===== src/rtl/in_cpld_if.sv =====
// Host serial link of the interlock command receiver: 3-wire command input plus readback data.
interface in_cpld_if;
    logic sclk;
    logic sdi;
    logic cs_n;
    logic sdo;

    modport master (output sclk, output sdi, output cs_n, input sdo);
    modport slave  (input sclk, input sdi, input cs_n, output sdo);
endinterface


===== src/rtl/in_cpld.sv =====
// Host command receiver for the 8x8 interlock matrix: deserialises 40-bit frames and applies legal ones atomically.
// Optional readback shifter on sdo is built when IN_CPLD_READBACK_EN is defined.
module in_cpld #(
    parameter int SCLK_SYNC = 2
) (
    input  logic        pclk_50M,
    input  logic        prst_n,
    in_cpld_if.slave    host,
    output logic [1:8]  outP,
    output logic [1:28] out,
    output logic        frame_ok,
    output logic [1:0]  err_code,
    output logic [7:0]  rej_cnt
);
    typedef enum logic [1:0] {IDLE = 2'd0, SHIFT = 2'd1, CHECK = 2'd2, APPLY = 2'd3} state_t;

    function automatic logic [3:0] frame_csum(input logic [35:0] pl);
        logic [3:0] c;
        c = 4'h0;
        for (int n = 0; n < 9; n++) begin
            c = c ^ pl[35-4*n -: 4];
        end
        return c;
    endfunction

    // A set pair needs both ports enabled, and no port may appear in two set pairs.
    function automatic logic interlock_bad(input logic [1:8] p, input logic [1:28] o);
        logic [1:8] used;
        logic       bad;
        int         k;
        used = 8'h00;
        bad  = 1'b0;
        for (int j = 2; j <= 8; j++) begin
            for (int i = 1; i < j; i++) begin
                k       = (j - 1) * (j - 2) / 2 + i;
                bad     = bad | (o[k] & (~p[i] | ~p[j] | used[i] | used[j]));
                used[i] = used[i] | o[k];
                used[j] = used[j] | o[k];
            end
        end
        return bad;
    endfunction

    logic [SCLK_SYNC-1:0] sclk_sync_r;
    logic [SCLK_SYNC-1:0] sdi_sync_r;
    logic [SCLK_SYNC-1:0] cs_sync_r;
    logic                 sclk_d_r;
    logic                 cs_d_r;
    logic                 sclk_s;
    logic                 sdi_s;
    logic                 cs_s;
    logic                 sclk_rise_s;
    logic                 cs_fall_s;
    logic                 cs_rise_s;

    state_t               state_r;
    logic [5:0]           bit_cnt_r;
    logic [39:0]          shreg_r;
    logic [1:8]           pl_ports_s;
    logic [1:28]          pl_pairs_s;
    logic [1:0]           check_err_s;

    // Synchronise host pins; one extra stage on sclk and cs_n for edge detection
    always_ff @(posedge pclk_50M or negedge prst_n) begin
        if (!prst_n) begin
            sclk_sync_r <= {SCLK_SYNC{1'b0}};
            sdi_sync_r  <= {SCLK_SYNC{1'b0}};
            cs_sync_r   <= {SCLK_SYNC{1'b0}};
            sclk_d_r    <= 1'b0;
            cs_d_r      <= 1'b0;
        end else begin
            sclk_sync_r <= {sclk_sync_r[SCLK_SYNC-2:0], host.sclk};
            sdi_sync_r  <= {sdi_sync_r[SCLK_SYNC-2:0], host.sdi};
            cs_sync_r   <= {cs_sync_r[SCLK_SYNC-2:0], host.cs_n};
            sclk_d_r    <= sclk_s;
            cs_d_r      <= cs_s;
        end
    end

    assign sclk_s      = sclk_sync_r[SCLK_SYNC-1];
    assign sdi_s       = sdi_sync_r[SCLK_SYNC-1];
    assign cs_s        = cs_sync_r[SCLK_SYNC-1];
    assign sclk_rise_s = sclk_s & ~sclk_d_r;
    assign cs_fall_s   = ~cs_s & cs_d_r;
    assign cs_rise_s   = cs_s & ~cs_d_r;

    assign pl_ports_s  = shreg_r[39:32];
    assign pl_pairs_s  = shreg_r[31:4];

    // Frame verdict in priority order: length, checksum, interlock
    always_comb begin
        check_err_s = 2'd0;
        if (bit_cnt_r != 6'd40) begin
            check_err_s = 2'd1;
        end else if (frame_csum(shreg_r[39:4]) != shreg_r[3:0]) begin
            check_err_s = 2'd2;
        end else if (interlock_bad(pl_ports_s, pl_pairs_s)) begin
            check_err_s = 2'd3;
        end else begin
            check_err_s = 2'd0;
        end
    end

    // Frame FSM with registered request vectors and status
    always_ff @(posedge pclk_50M or negedge prst_n) begin
        if (!prst_n) begin
            state_r   <= IDLE;
            bit_cnt_r <= 6'd0;
            shreg_r   <= 40'h0;
            outP      <= 8'h00;
            out       <= 28'h0000000;
            frame_ok  <= 1'b0;
            err_code  <= 2'd0;
            rej_cnt   <= 8'd0;
        end else begin
            frame_ok <= 1'b0;
            case (state_r)
                IDLE: begin
                    if (cs_fall_s) begin
                        state_r   <= SHIFT;
                        bit_cnt_r <= 6'd0;
                    end
                end
                SHIFT: begin
                    // A bit arriving together with the cs_n rise still belongs to this frame
                    if (sclk_rise_s) begin
                        shreg_r <= {shreg_r[38:0], sdi_s};
                        if (bit_cnt_r != 6'd41) begin
                            bit_cnt_r <= bit_cnt_r + 6'd1;
                        end
                    end
                    if (cs_rise_s) begin
                        state_r <= CHECK;
                    end
                end
                CHECK: begin
                    if (check_err_s != 2'd0) begin
                        err_code <= check_err_s;
                        if (rej_cnt != 8'hFF) begin
                            rej_cnt <= rej_cnt + 8'd1;
                        end
                        state_r <= IDLE;
                    end else begin
                        state_r <= APPLY;
                    end
                end
                APPLY: begin
                    outP     <= pl_ports_s;
                    out      <= pl_pairs_s;
                    err_code <= 2'd0;
                    frame_ok <= 1'b1;
                    state_r  <= IDLE;
                end
                default: begin
                    state_r <= IDLE;
                end
            endcase
        end
    end

`ifdef IN_CPLD_READBACK_EN
    logic        sclk_fall_s;
    logic [39:0] rb_frame_s;
    logic [38:0] rb_r;
    logic [5:0]  rb_cnt_r;
    logic        sdo_r;

    assign sclk_fall_s = ~sclk_s & sclk_d_r;
    assign rb_frame_s  = {outP, out, frame_csum({outP, out})};

    // Readback shifter: snapshot the applied vectors at frame start, one bit per sclk fall
    always_ff @(posedge pclk_50M or negedge prst_n) begin
        if (!prst_n) begin
            rb_r     <= 39'h0;
            rb_cnt_r <= 6'd40;
            sdo_r    <= 1'b0;
        end else if (cs_fall_s) begin
            sdo_r    <= rb_frame_s[39];
            rb_r     <= rb_frame_s[38:0];
            rb_cnt_r <= 6'd1;
        end else if (sclk_fall_s) begin
            if (rb_cnt_r < 6'd40) begin
                sdo_r    <= rb_r[38];
                rb_r     <= {rb_r[37:0], 1'b0};
                rb_cnt_r <= rb_cnt_r + 6'd1;
            end else begin
                sdo_r <= 1'b0;
            end
        end
    end

    assign host.sdo = sdo_r;
`else
    assign host.sdo = 1'b0;
`endif

endmodule


===== src/flat_wrapper.sv =====
// flat-port wrapper written by rule: the top's interface ports become plain ports
module in_cpld_flat 
#(
    parameter int SCLK_SYNC = 2
)
  (pclk_50M, prst_n, outP, out, frame_ok, err_code, rej_cnt, host_sclk, host_sdi, host_cs_n, host_sdo);
  in_cpld_if host_i ();
  input  logic pclk_50M;
  input  logic prst_n;
  output logic [1:8] outP;
  output logic [1:28] out;
  output logic frame_ok;
  output logic [1:0] err_code;
  output logic [7:0] rej_cnt;
  input wire logic [$bits(host_i.sclk)-1:0] host_sclk;
  input wire logic [$bits(host_i.sdi)-1:0] host_sdi;
  input wire logic [$bits(host_i.cs_n)-1:0] host_cs_n;
  output wire logic [$bits(host_i.sdo)-1:0] host_sdo;
  assign host_i.sclk = host_sclk;
  assign host_i.sdi = host_sdi;
  assign host_i.cs_n = host_cs_n;
  assign host_sdo = host_i.sdo;
  in_cpld #(.SCLK_SYNC(SCLK_SYNC)) u_core (.pclk_50M(pclk_50M), .prst_n(prst_n), .host(host_i), .outP(outP), .out(out), .frame_ok(frame_ok), .err_code(err_code), .rej_cnt(rej_cnt));
endmodule

===== config.mk =====
export PLATFORM = ihp-sg13g2
export DESIGN_NAME = in_cpld_flat
export DESIGN_NICKNAME = d
export VERILOG_FILES = /design/src/rtl/in_cpld_if.sv /design/src/rtl/in_cpld.sv /design/src/flat_wrapper.sv
export SDC_FILE = /design/constraint.sdc
export NUM_CORES = 1
export LEC_CHECK = 0
export ABC_AREA = 1
export BUFFER_PORTS_ARGS = -buffer_cell sg13g2_buf_1
export CAP_MARGIN = 25
export CORE_ASPECT_RATIO = 0.7
export CORE_MARGIN = 20
export CORE_UTILIZATION = 55
export DETAILED_ROUTE_END_ITERATION = 10
export MAX_ROUTING_LAYER = Metal4
export PLACE_DENSITY = 0.76
export SLEW_MARGIN = 20
export SYNTH_ARGS = -nofsm -noshare
export SYNTH_HDL_FRONTEND = slang
export SYNTH_SLANG_ARGS = --single-unit

===== constraint.sdc =====
create_clock -name pclk_50M -period 3.2 [get_ports pclk_50M]
set_input_delay 0.48 -clock pclk_50M [delete_from_list [all_inputs] [get_ports pclk_50M]]
set_output_delay 0.48 -clock pclk_50M [all_outputs]
set_load 0.01 [all_outputs]

== After elaboration in Yosys (flattened, before gate mapping) ==
Index checks and enable logic that the tools add are counted.

* Register bits: 103
* Input bits: 5
* Output and inout bits: 48

* $add $sub $neg: 2
* Eq/ne operators: 12
* Multiplexer cells: 14
* Bitwise logic cells: 193
* Reductions and logical operators: 9

{| class="wikitable"
|+ Operator list
! kind !! count
|-
| 1-bit bitwise OR || 143
|-
| 4-bit bitwise XOR || 8
|-
| 1-bit AND || 31
|-
| 6-bit two-way mux || 3
|-
| 2-bit two-way mux || 7
|-
| 6-bit inequality test (second input constant) || 2
|-
| 6-bit case mux with 2 select lines || 1
|-
| 1-bit inverter || 11
|-
| 2-bit by 1-bit inequality test with 1-bit output (second input constant) || 5
|-
| 8-bit by 1-bit adder with 8-bit output (second input constant) || 1
|-
| 8-bit inequality test (second input constant) || 1
|-
| 2-bit case mux with 4 select lines || 1
|-
| 6-bit by 1-bit adder with 6-bit output (second input constant) || 1
|-
| 2-bit AND reduction || 3
|-
| 2-bit nonzero test || 3
|-
| 2-bit == test (second input constant) || 2
|-
| 4-bit inequality test || 1
|-
| 2-bit case mux with 2 select lines || 1
|-
| 4-bit AND reduction || 1
|-
| 3-bit AND reduction || 1
|-
| 2-bit by 1-bit == test with 1-bit output (second input constant) || 1
|-
| 2-bit logical NOT || 1
|-
| 1-bit two-way mux || 1
|}

== Longest topological paths before layout ==
Gate-level depths: netlist of the first run.

* Word-level depth: 37
* Mapped depth: 16
* Mapped depth without buffers: 14

== Least setup slack after synthesis of the first run ==
OpenSTA, ideal clock, no wires.

* Path type: flip-flop to flip-flop
* From: register u_core.shreg_r[29]
* To: register u_core.rej_cnt[1]
* Arrival: 1239 ps
* Required time: 3081 ps
* Setup slack: 1843 ps
* Cell stages (with the launch flop): 16
* Path buffers: 2
* Clock period less this slack: 1357 ps
* Cell sequence: dfrbpq_1 -> buf_16 -> nor2_2 -> nand3_1 -> nor2_2 -> nand2_1 -> nand2_2 -> nand2_2 -> nor2_2 -> nand3_1 -> nor2_2 -> nand3_1 -> buf_4 -> nand2_2 -> nand2_2 -> nand2_2

* Word-level cells in the longest chain between the ends: 33
* Elaborated cells on any way between the ends: 80
* Those cells by class: 1 x eq/ne; 3 x mux; 74 x bitwise; 2 x reduce/logical

{| class="wikitable"
|+ RTL lines
! what !! line !! RTL
|-
| from (decl) || in_cpld.sv:58 || <nowiki>logic [39:0] shreg_r;</nowiki>
|-
| from (signal assigned) || in_cpld.sv:127 || <nowiki>shreg_r <= {shreg_r[38:0], sdi_s};</nowiki>
|-
| 1-bit bitwise OR || in_cpld.sv:37 || <nowiki>used[i] = used[i] | o[k];</nowiki>
|-
| 1-bit bitwise OR (2 in a row) || in_cpld.sv:36 || <nowiki>bad = bad | (o[k] & (~p[i] | ~p[j] | used[i] | used[j]));</nowiki>
|-
| 1-bit AND || in_cpld.sv:36 ||
|-
| 1-bit bitwise OR (24 in a row) || in_cpld.sv:36 ||
|-
| 2-bit two-way mux || in_cpld.sv:97 || <nowiki>end else if (interlock_bad(pl_ports_s, pl_pairs_s)) begin</nowiki>
|-
| 2-bit two-way mux (*) || in_cpld.sv:95 || <nowiki>end else if (frame_csum(shreg_r[39:4]) != shreg_r[3:0]) begin</nowiki>
|-
| 2-bit two-way mux (*) || in_cpld.sv:93 || <nowiki>if (bit_cnt_r != 6'd40) begin</nowiki>
|-
| 2-bit nonzero test (*) || in_cpld.sv:137 || <nowiki>if (check_err_s != 2'd0) begin</nowiki>
|-
| 3-bit AND reduction (no source line) (*) || - ||
|-
| to (signal assigned) || in_cpld.sv:140 || <nowiki>rej_cnt <= rej_cnt + 8'd1;</nowiki>
|-
| to (decl) || in_cpld.sv:13 || <nowiki>output logic [7:0] rej_cnt</nowiki>
|}

Mark *: on every way between the ends. The rest lies on a longest branch, timed or not.
A chain may end at the register's enable or synchronous reset.

== Worst setup path after layout of the first run ==
* From: register u_core.state_r[0]
* To: register u_core.shreg_r[11]

* Word-level cells in the longest chain between the ends: 2

{| class="wikitable"
|+ RTL lines
! what !! line !! RTL
|-
| from (decl) || in_cpld.sv:56 || <nowiki>state_t state_r;</nowiki>
|-
| from (signal assigned) || in_cpld.sv:107 || <nowiki>state_r <= IDLE;</nowiki>
|-
| from (signal assigned) || in_cpld.sv:120 || <nowiki>state_r <= SHIFT;</nowiki>
|-
| from (signal assigned) || in_cpld.sv:133 || <nowiki>state_r <= CHECK;</nowiki>
|-
| 2-bit by 1-bit == test with 1-bit output || in_cpld.sv:117 || <nowiki>case (state_r)</nowiki>
|-
| 2-bit AND reduction (no source line) || - ||
|}

Every way passes these cells.

==> results.py, run 1 <==
metrics = {
    "status": {
        "status": "finished, violations left",
        "violations": "max-fanout violations",
    },
    "power": {
        "p_leak_nw": 438,
        "irDropWorstVdd_uv": 6440,
        "powerDensity_nw_per_um2": 329,
    },
    "placement": {
        "hpwlAfterDp_um": 13800,
        "finalWeightedCongestion": 0.605,
        "numPortBuffers": 51,
        "dp_slack_ns": 1.34,
        "dpl.cell_count": 687,
    },
    "grt": {
        "grt.total_usage": 0.114,
        "antenna_found_initial": 0,
        "overflow": 0,
        "first_global_vias": 4423,
        "grt_max_degree": 17,
        "grt_pass1_wl_um": 27800,
    },
    "critical_path": {
        "required_ns": 3.36,
        "worstSetupEndpointType": "register",
        "path_max_fanout": 8,
        "reg2reg_from": "u_core.state_r[0]",
        "r2r_end": "u_core.shreg_r[11]",
        "start_kind": "register",
        "path_class": "register to register",
        "cp.arrival_ns": 2.05,
        "ff2ff_setup_slack_ns": 1.31,
        "worst-r2r-cell-count": 10,
    },
    "die": {
        "dieWidth_um": 199,
        "coreArea_sq_um": 16800,
        "die_h_um": 151,
        "num_rows": 28,
        "ios": 53,
        "initial_utilization": 0.579,
        "dieArea_sq_um": 30100,
        "nWellTaps": 0,
    },
    "cts": {
        "cts_buffer_depth": 2,
        "cts_tree": "done",
        "cts_buffers": 17,
        "cts.clk_slew.worst_paths_ns": 0.03,
        "clock_sinks": 103,
        "root_buffer": "buf_8",
        "clock_latency_ns": 0.30,
        "postCtsSetupBuffers": 0,
        "cts.htree.levels": 4,
        "cts_hold_buf": 0,
        "cts_resized": 0,
    },
    "logic_synthesis": {
        "synth_comb_area_leader": "simple AND/OR/NAND/NOR gates",
        "synth_compound_area_frac": 0.0921,
        "synthSimpleGateAreaFrac": 0.246,
        "ys_seq_elements": 103,
        "ys_seq_area_frac": 0.520,
        "synth_xor_area_frac": 0.0538,
        "ys_types": 29,
        "muxShareOfSynthArea": 0.00747,
        "syn_inst": 630,
        "syn_avg_cell_area_sq_um": 15.4,
        "yosys_warnings": 1,
        "synth_fp_nets": 635,
        "syn_area_sq_um": 9710,
    },
    "timing": {
        "fin_hold_ws_ns": 0.194,
        "fin_worst_skew_ns": 0.00843,
        "final_max_slew_viol_count": 0,
        "hold_viol": 0,
        "setup_violations": 0,
        "fmax_ghz": 0.529,
        "slew_headroom": 0.835,
        "drv_fanout": 1,
        "fin_crit_sh": 0.591,
        "fin_tns_setup_ns": 0,
        "rsz0062_at_grt": "no",
        "finalWorstSetupSlack_ns": 1.31,
        "worst_slew_pin_slew_ns": 0.413,
        "fin_crit_ns": 1.89,
    },
    "route": {
        "vias": 4213,
        "drt_iter0_drc": 195,
        "wirelength_um": 17400,
        "first_pass_iters": 4,
        "metal3_length_um": 8750,
        "antenna_left": 0,
        "wl_metal2_um": 8070,
        "viasPerCell": 5.91,
        "post-route-drc-count": 0,
        "avgRoutedWirePerCell_um": 24.4,
        "metal4_length_um": 553,
    },
    "finish": {
        "drive_gt1_frac": 0.0842,
        "n_fill_cell": 845,
        "final_util": 0.641,
        "instances_no_fill": 713,
        "fin_nets": 711,
        "multiInputGateArea_sq_um": 3880,
        "insertedDiodeCount": 0,
        "final-seq-area_sq_um": 5050,
        "syn_to_final_growth_pct": 10.6,
    },
    "hold_path": {
        "hold_path.class": "register to register",
        "hold_depth": 0,
        "hold_start": "u_core.sclk_sync_r[0]",
        "hold_end": "u_core.sclk_sync_r[1]",
    },
    "job": {
        "maxCapViolations": 0,
    },
}
## worst max path at each step
stage	startpoint	end	slack [ns]
finish	u_core.state_r[0]	u_core.shreg_r[11]	1.31
global placement	u_core.shreg_r[37]	u_core.rej_cnt[2]	1.43
detailed placement	u_core.state_r[0]	u_core.shreg_r[11]	1.34
global route	u_core.shreg_r[38]	u_core.rej_cnt[5]	1.12
CTS	u_core.state_r[0]	u_core.shreg_r[11]	1.32
floorplan	u_core.shreg_r[29]	u_core.rej_cnt[1]	1.84
## per-stage QoR
step	area (sq um)	power [mW]
2_1_floorplan	9710	2.27
3_3_place_gp	9940	2.39
3_5_place_dp	9940	2.42
4_1_cts	10700	3.55
5_1_grt	10700	3.66
6_report	10700	3.53
## power by group
| group | switching, mW | total (mW) | internal, mW |
|---|---|---|---|
| Clock | 0.375 | 1.13 | 0.757 |
| Combinational | 0.289 | 0.458 | 0.169 |
| Sequential | 0.0617 | 1.94 | 1.88 |
## layout by cell type, fill, tap and decap left out, types with 7 or more instances in the layout
cell | synthesis | final
nand2_1 | 163 | 163
nor3_1 | 7 | 7
inv_2 | 9 | 9
nand2b_1 | 11 | 11
nor2_2 | 12 | 12
nand2_2 | 19 | 19
o21ai_1 | 86 | 86
dfrbpq_1 | 103 | 103
xor2_1 | 13 | 13
a21oi_1 | 11 | 11
nand3_1 | 32 | 32
buf_16 | 1 | 16
nor2_1 | 33 | 33
xnor2_1 | 23 | 23
buf_1 | 17 | 95
inv_1 | 48 | 57
## worst max-delay path, cell delays in order, from the launching register on
cell      delay (ns)
dfrbpq_1        0.19
inv_1           0.05
nor2_1          0.15
inv_1           0.11
nor3_1          0.35
buf_1           0.23
buf_1           0.17
buf_1           0.18
buf_1           0.20
nand2_1         0.08
o21ai_1         0.05
## metal layers
layer   GRT usage  part of all wire  vias to the layer above
Metal1          -                 -                     2228
Metal5          -                 0                        -
Metal4          0             0.032                        0
Metal3      0.145              0.50                      100
Metal2      0.187              0.46                     1885
## registers in the layout, indices dropped and copies added (netlist names)
name	cells
u_core.err_code	2
u_core.sclk_d_r	1
u_core.state_r	2
u_core.bit_cnt_r	6
u_core.cs_sync_r	2
u_core.out	28
u_core.frame_ok	1
u_core.sdi_sync_r	2
u_core.outP	8
u_core.sclk_sync_r	2
u_core.cs_d_r	1
u_core.rej_cnt	8
u_core.shreg_r	40
## cells by family (layout without fill, tap and decap cells)
logic type,after synthesis,after routing
AND/OR/NAND/NOR,293,293
flip-flops,103,103
AO/OA/AOI/OAI,98,98
buffers and inverters,95,178
XOR/XNOR,36,36
multiplexers,4,4
other,1,1
## synth_stat cells (all sizes together)
library cell | n | area [sq um]
nor4 | 2 | 21.8
nand4 | 3 | 32.7
xor2 | 13 | 189
nor2 | 45 | 370
a21oi | 12 | 114
nand3b | 2 | 25.4
nor2b | 6 | 58.1
nor3 | 8 | 79.8
buf | 38 | 455
o21ai | 86 | 780
nand2 | 182 | 1390
xnor2 | 23 | 334
tielo | 1 | 7.26
dfrbpq | 103 | 5050
and2 | 2 | 18.1
mux2 | 4 | 72.6
nand2b | 11 | 99.8
inv | 57 | 327
nand3 | 32 | 290
## cell type report
class,count,share of cell area
flip-flops and latches,103,0.470
tie cells,1,0.000676
multi-input cells,431,0.361
inverters,57,0.0304
repair buffers,95,0.0642
clock buffers,17,0.0698
clock inverters,9,0.00456
Power figures use the tool's default switching activity.
==> run 2: changes to the inputs <==
Clock period 3.2 ns to 1.8 ns, I/O delays scaled along.
==> results.py, run 2 (same netlist as run 1, synthesis figures left out) <==
metrics = {
    "status": {
        "status": "finished, violations left",
        "violations": "max-fanout violations",
    },
    "route": {
        "post-route-drc-count": 0,
        "viasPerCell": 6.01,
        "wirelength_um": 18300,
        "avgRoutedWirePerCell_um": 25.3,
        "vias": 4344,
        "drt_iter0_drc": 251,
        "antenna_left": 0,
        "first_pass_iters": 4,
    },
    "finish": {
        "final_cell_mix": "163 x nand2_1, 101 x buf_1, 101 x dfrbpq_1",
        "largest_registers": "u_core.shreg_r: 40 flops, u_core.out: 28 flops",
        "largest_reg_flops": 40,
        "top_register": "u_core.shreg_r",
        "insertedDiodeCount": 0,
        "n_fill_cell": 831,
        "syn_to_final_growth_pct": 11.5,
        "postLayoutCellArea_sq_um": 10800,
        "fin_nets": 721,
        "drive_gt1_frac": 0.0927,
        "final_common_cell": "nand2_1",
        "final_util": 0.646,
        "final-seq-area_sq_um": 5050,
        "multiInputGateArea_sq_um": 3880,
    },
    "timing": {
        "drv_fanout": 1,
        "fin_worst_skew_ns": 0.00905,
        "final_max_slew_viol_count": 0,
        "setup_violations": 0,
        "rsz0062_at_grt": "no",
        "fin_tns_setup_ns": 0,
        "fin_hold_ws_ns": 0.0464,
        "fmax_ghz": 0.602,
        "slew_headroom": 0.887,
        "fin_crit_sh": 0.922,
        "fin_crit_ns": 1.66,
        "hold_viol": 0,
        "worst_slew_pin_slew_ns": 0.284,
    },
    "job": {
        "maxCapViolations": 0,
    },
    "critical_path": {
        "path_max_fanout": 8,
        "worstSetupEndpointType": "register",
        "reg2reg_from": "u_core.shreg_r[37]",
        "critPathMaxStageDelay_ns": 0.26,
        "crit_chain": "inv_1, o21ai_1, nand2_1, o21ai_1, nand2_1, nor2_1, nand3_1, nor2_2, nand3_1, buf_1, nand3_1, nand2_2",
        "path_class": "register to register",
        "start_kind": "register",
        "required_ns": 1.99,
        "cp.arrival_ns": 1.85,
        "path_common_cell": "nand3_1",
        "cpMaxStageDelayCell": "dfrbpq_2",
        "crit_start": "u_core.shreg_r[37]",
    },
    "placement": {
        "finalWeightedCongestion": 0.638,
        "numPortBuffers": 51,
        "placed_area_sq_um": 10000,
        "hpwlAfterDp_um": 14400,
    },
    "grt": {
        "grt_max_degree": 17,
        "grt_pass1_wl_um": 29000,
        "first_global_vias": 4448,
        "grt.total_usage": 0.119,
        "antenna_found_initial": 0,
        "overflow": 0,
    },
    "die": {
        "coreArea_sq_um": 16800,
        "dieArea_sq_um": 30100,
        "num_rows": 28,
        "ios": 53,
        "initial_utilization": 0.579,
        "dieWidth_um": 199,
        "die_h_um": 151,
        "nWellTaps": 0,
    },
    "cts": {
        "cts_buffers": 17,
        "postCtsSetupBuffers": 0,
        "root_buffer": "buf_8",
        "cts.htree.levels": 4,
        "clock_sinks": 103,
        "cts.clk_slew.worst_paths_ns": 0.03,
        "cts_tree": "done",
        "cts_buffer_depth": 2,
        "clock_latency_ns": 0.30,
    },
    "hold_path": {
        "hold_start": "host_cs_n",
        "hold_path.class": "input port to register",
    },
    "power": {
        "p_leak_nw": 433,
        "p_total_mw": 6.29,
        "powerDensity_nw_per_um2": 581,
        "irDropWorstVdd_uv": 20500,
    },
}
-- run 2: changes by cell type in the layout (fill, tap and decap cells not counted) --
cell and change:
buf_1 +6, buf_2 +4, dfrbpq_1 -2, inv_2 +1, inv_1 -1, dfrbpq_2 +2
-- run 2: final timing paths --
| kind | to | slack [ns] | cells after the start |
|---|---|---|---|
| max in group asynchronous | u_core.shreg_r[10] | 1.00 | 4 |
| max | u_core.rej_cnt[4] | 0.14 | 12 |
| min | u_core.cs_sync_r[0] | 0.05 | 1 |
| min in group asynchronous | u_core.shreg_r[15] | 0.37 | 2 |
| min reg2reg | u_core.sdi_sync_r[1] | 0.20 | 0 |
| max reg2reg | u_core.rej_cnt[4] | 0.14 | 12 |
-- run 2: where the power goes --
group / internal (mW) / switching, mW / total [mW]
registers: 3.35 / 0.108 / 3.45
clock network: 1.35 / 0.671 / 2.02
logic: 0.309 / 0.514 / 0.823
total: 5.00 / 1.29 / 6.29
-- run 2: routing by layer --
layer | wire length, um | vias up | track usage
Metal5 | 0 | - | -
Metal4 | 677 | 0 | 0.00216
Metal3 | 9130 | 114 | 0.151
Metal2 | 8460 | 1979 | 0.193
Metal1 | - | 2251 | -
-- run 2: critical path, delay by kind of cell (launching register included) --
kind / cells / cell delay (ns)
buffers and inverters: 2 / 0.32
flip-flops: 1 / 0.26
AO/OA/AOI/OAI: 2 / 0.20
AND/OR/NAND/NOR: 8 / 0.77
-- run 2: what timing repair did --
action | CTS | global route
hold buffers | 0 | 0
hold endpoints to repair | 0 | 0
endpoints found under the setup margin | 0 | 10
gates resized for setup | 0 | 3
-- run 2: metrics by stage --
stage | std cells | worst slack (ns)
3_5_place_dp | 697 | 0.0635
4_1_cts | 723 | 0.0194
2_1_floorplan | 630 | 0.443
3_3_place_gp | 697 | 0.105
6_report | 723 | 0.140
5_1_grt | 723 | 0.00268
-- run 2: cell type report --
class | instances | area share
flip-flops and latches | 103 | 0.466
multi-input cells | 431 | 0.358
inverters | 57 | 0.0303
tie cells | 1 | 0.000670
clock buffers | 17 | 0.0692
clock inverters | 9 | 0.00452
repair buffers | 105 | 0.0710
==> run 3: changes to the inputs <==
Clock period 1.8 ns to 1.6 ns, I/O delays scaled along.
==> results.py, run 3 (same netlist as run 1, synthesis figures left out) <==
metrics = {
    "status": {
        "status": "finished, violations left",
        "violations": "max-fanout violations",
    },
    "cts": {
        "clock_latency_ns": 0.30,
        "root_buffer": "buf_8",
        "cts_tree": "done",
        "cts_buffer_depth": 2,
        "cts.clk_slew.worst_paths_ns": 0.03,
        "clock_sinks": 103,
        "cts_buffers": 17,
        "cts.htree.levels": 4,
    },
    "timing": {
        "fin_worst_skew_ns": 0.00514,
        "drv_fanout": 1,
        "rsz0062_at_grt": "yes",
        "setup_violations": 0,
        "fin_crit_ns": 1.58,
        "final_max_slew_viol_count": 0,
        "hold_viol": 0,
        "slew_headroom": 0.903,
        "worst_slew_pin_slew_ns": 0.243,
        "fin_crit_sh": 0.987,
        "fmax_ghz": 0.633,
    },
    "power": {
        "p_leak_nw": 405,
        "irDropWorstVdd_uv": 12100,
        "powerDensity_nw_per_um2": 635,
    },
    "finish": {
        "largest_registers": "u_core.shreg_r: 40 flops, u_core.out: 28 flops",
        "final_util": 0.677,
        "insertedDiodeCount": 0,
        "fin_nets": 764,
        "top_register": "u_core.shreg_r",
        "n_fill_cell": 826,
        "instances_no_fill": 766,
        "final_common_cell": "nand2_1",
        "drive_gt1_frac": 0.153,
        "final_cell_mix": "160 x nand2_1, 127 x buf_1, 86 x o21ai_1",
        "largest_reg_flops": 40,
        "syn_to_final_growth_pct": 16.9,
    },
    "die": {
        "dieWidth_um": 199,
        "initial_utilization": 0.579,
        "dieArea_sq_um": 30100,
        "coreArea_sq_um": 16800,
        "ios": 53,
        "nWellTaps": 0,
        "die_h_um": 151,
        "num_rows": 28,
    },
    "grt": {
        "grt_pass1_wl_um": 29200,
        "grt.total_usage": 0.120,
        "grt_max_degree": 17,
        "overflow": 0,
        "grt_most_used_layer": "Metal2",
        "grt_use_metal3": 0.149,
        "grt_use_metal2": 0.202,
        "first_global_vias": 4509,
        "antenna_found_initial": 0,
        "use_metal4": 0.000617,
    },
    "route": {
        "antenna_left": 0,
        "first_pass_iters": 4,
        "drt_iter0_drc": 242,
        "viasPerCell": 5.82,
        "vias": 4459,
        "avgRoutedWirePerCell_um": 24.7,
        "wirelength_um": 18900,
        "post-route-drc-count": 0,
    },
    "placement": {
        "dpl.cell_count": 713,
        "finalWeightedCongestion": 0.631,
        "numPortBuffers": 51,
        "hpwlAfterDp_um": 14700,
    },
    "critical_path": {
        "start_kind": "register",
        "required_ns": 1.78,
        "cp.arrival_ns": 1.76,
        "path_max_fanout": 6,
        "worstSetupEndpointType": "register",
        "path_class": "register to register",
        "ff2ff_setup_slack_ns": 0.02,
    },
    "hold_path": {
        "hold_path.class": "input port to register",
    },
    "job": {
        "maxCapViolations": 0,
    },
}
## run 3: cell count changes in the layout (fill, tap and decap cells not counted), moves of 4 or more
| cell | change |
|---|---|
| nor2_1 | -7 |
| buf_8 | +4 |
| buf_1 | +26 |
| buf_2 | +8 |
| nor2_2 | +7 |
| dfrbpq_2 | +21 |
| dfrbpq_1 | -21 |
## run 3: worst max-delay path, cell delays in order (launching register included)
cell      delay [ns]
dfrbpq_1        0.23
inv_1           0.14
nand3_1         0.12
nor2_1          0.08
nand2_1         0.07
nand2_1         0.05
nand2_2         0.05
nor2_2          0.06
nand3_1         0.11
nor2_2          0.10
nand3_1         0.12
buf_4           0.12
nand2_2         0.05
buf_8           0.09
nand2_2         0.05
nand2_2         0.03
## run 3: per-stage QoR
step | area (sq um) | hold slack (ns) | total power, mW | setup TNS [ns] | setup WS, ns
floorplan | 9710 | 0.184 | 4.54 | 0 | 0.243
global placement | 10200 | 0.184 | 4.83 | -0.0636 | -0.0113
detailed placement | 10200 | 0.186 | 4.89 | -0.846 | -0.110
CTS | 11100 | 0.0117 | 7.22 | 0 | 0.0108
global route | 11400 | 0.00409 | 7.46 | -0.422 | -0.0587
finish | 11400 | 0.0244 | 7.21 | 0 | 0.0213
## run 3: layout make-up
type	count	area [sq um]	share of cell area
timing repair buffer	148	1200	0.106
sequential	103	5090	0.448
inverter	57	337	0.0297
clock inverter	9	49.0	0.00432
tie	1	7.26	0.000639
clock buffer	17	749	0.0660
multi-input combinational	431	3920	0.345
## run 3: worst paths after layout
path                                      from  depth (start not counted)             endpoint
min reg2reg                u_core.cs_sync_r[0]                          0  u_core.cs_sync_r[1]
max reg2reg                 u_core.shreg_r[12]                         15    u_core.rej_cnt[3]
min                                  host_cs_n                          1  u_core.cs_sync_r[0]
max in group asynchronous               prst_n                          3   u_core.shreg_r[27]
min in group asynchronous               prst_n                          1    u_core.rej_cnt[0]
max                         u_core.shreg_r[12]                         15    u_core.rej_cnt[3]
## run 3: power breakdown
| group | switching (mW) | total [mW] | internal (mW) |
|---|---|---|---|
| sequential | 0.122 | 3.89 | 3.77 |
| combinational | 0.636 | 1.05 | 0.418 |
| clock | 0.750 | 2.26 | 1.51 |
| total | 1.51 | 7.21 | 5.70 |
## run 3: repair_timing
item	CTS	global route
setup endpoints to repair	11	21
gates resized for setup	5	41
hold endpoints to repair	1	1
pin swaps	2	17
hold buffers	1	1
setup buffers	5	20
## run 3: metal layers
layer | vias to the layer above | routed length, um
Metal3 | 106 | 9060
Metal1 | 2337 | -
Metal4 | 0 | 631
Metal2 | 2016 | 9260
Metal5 | - | 0
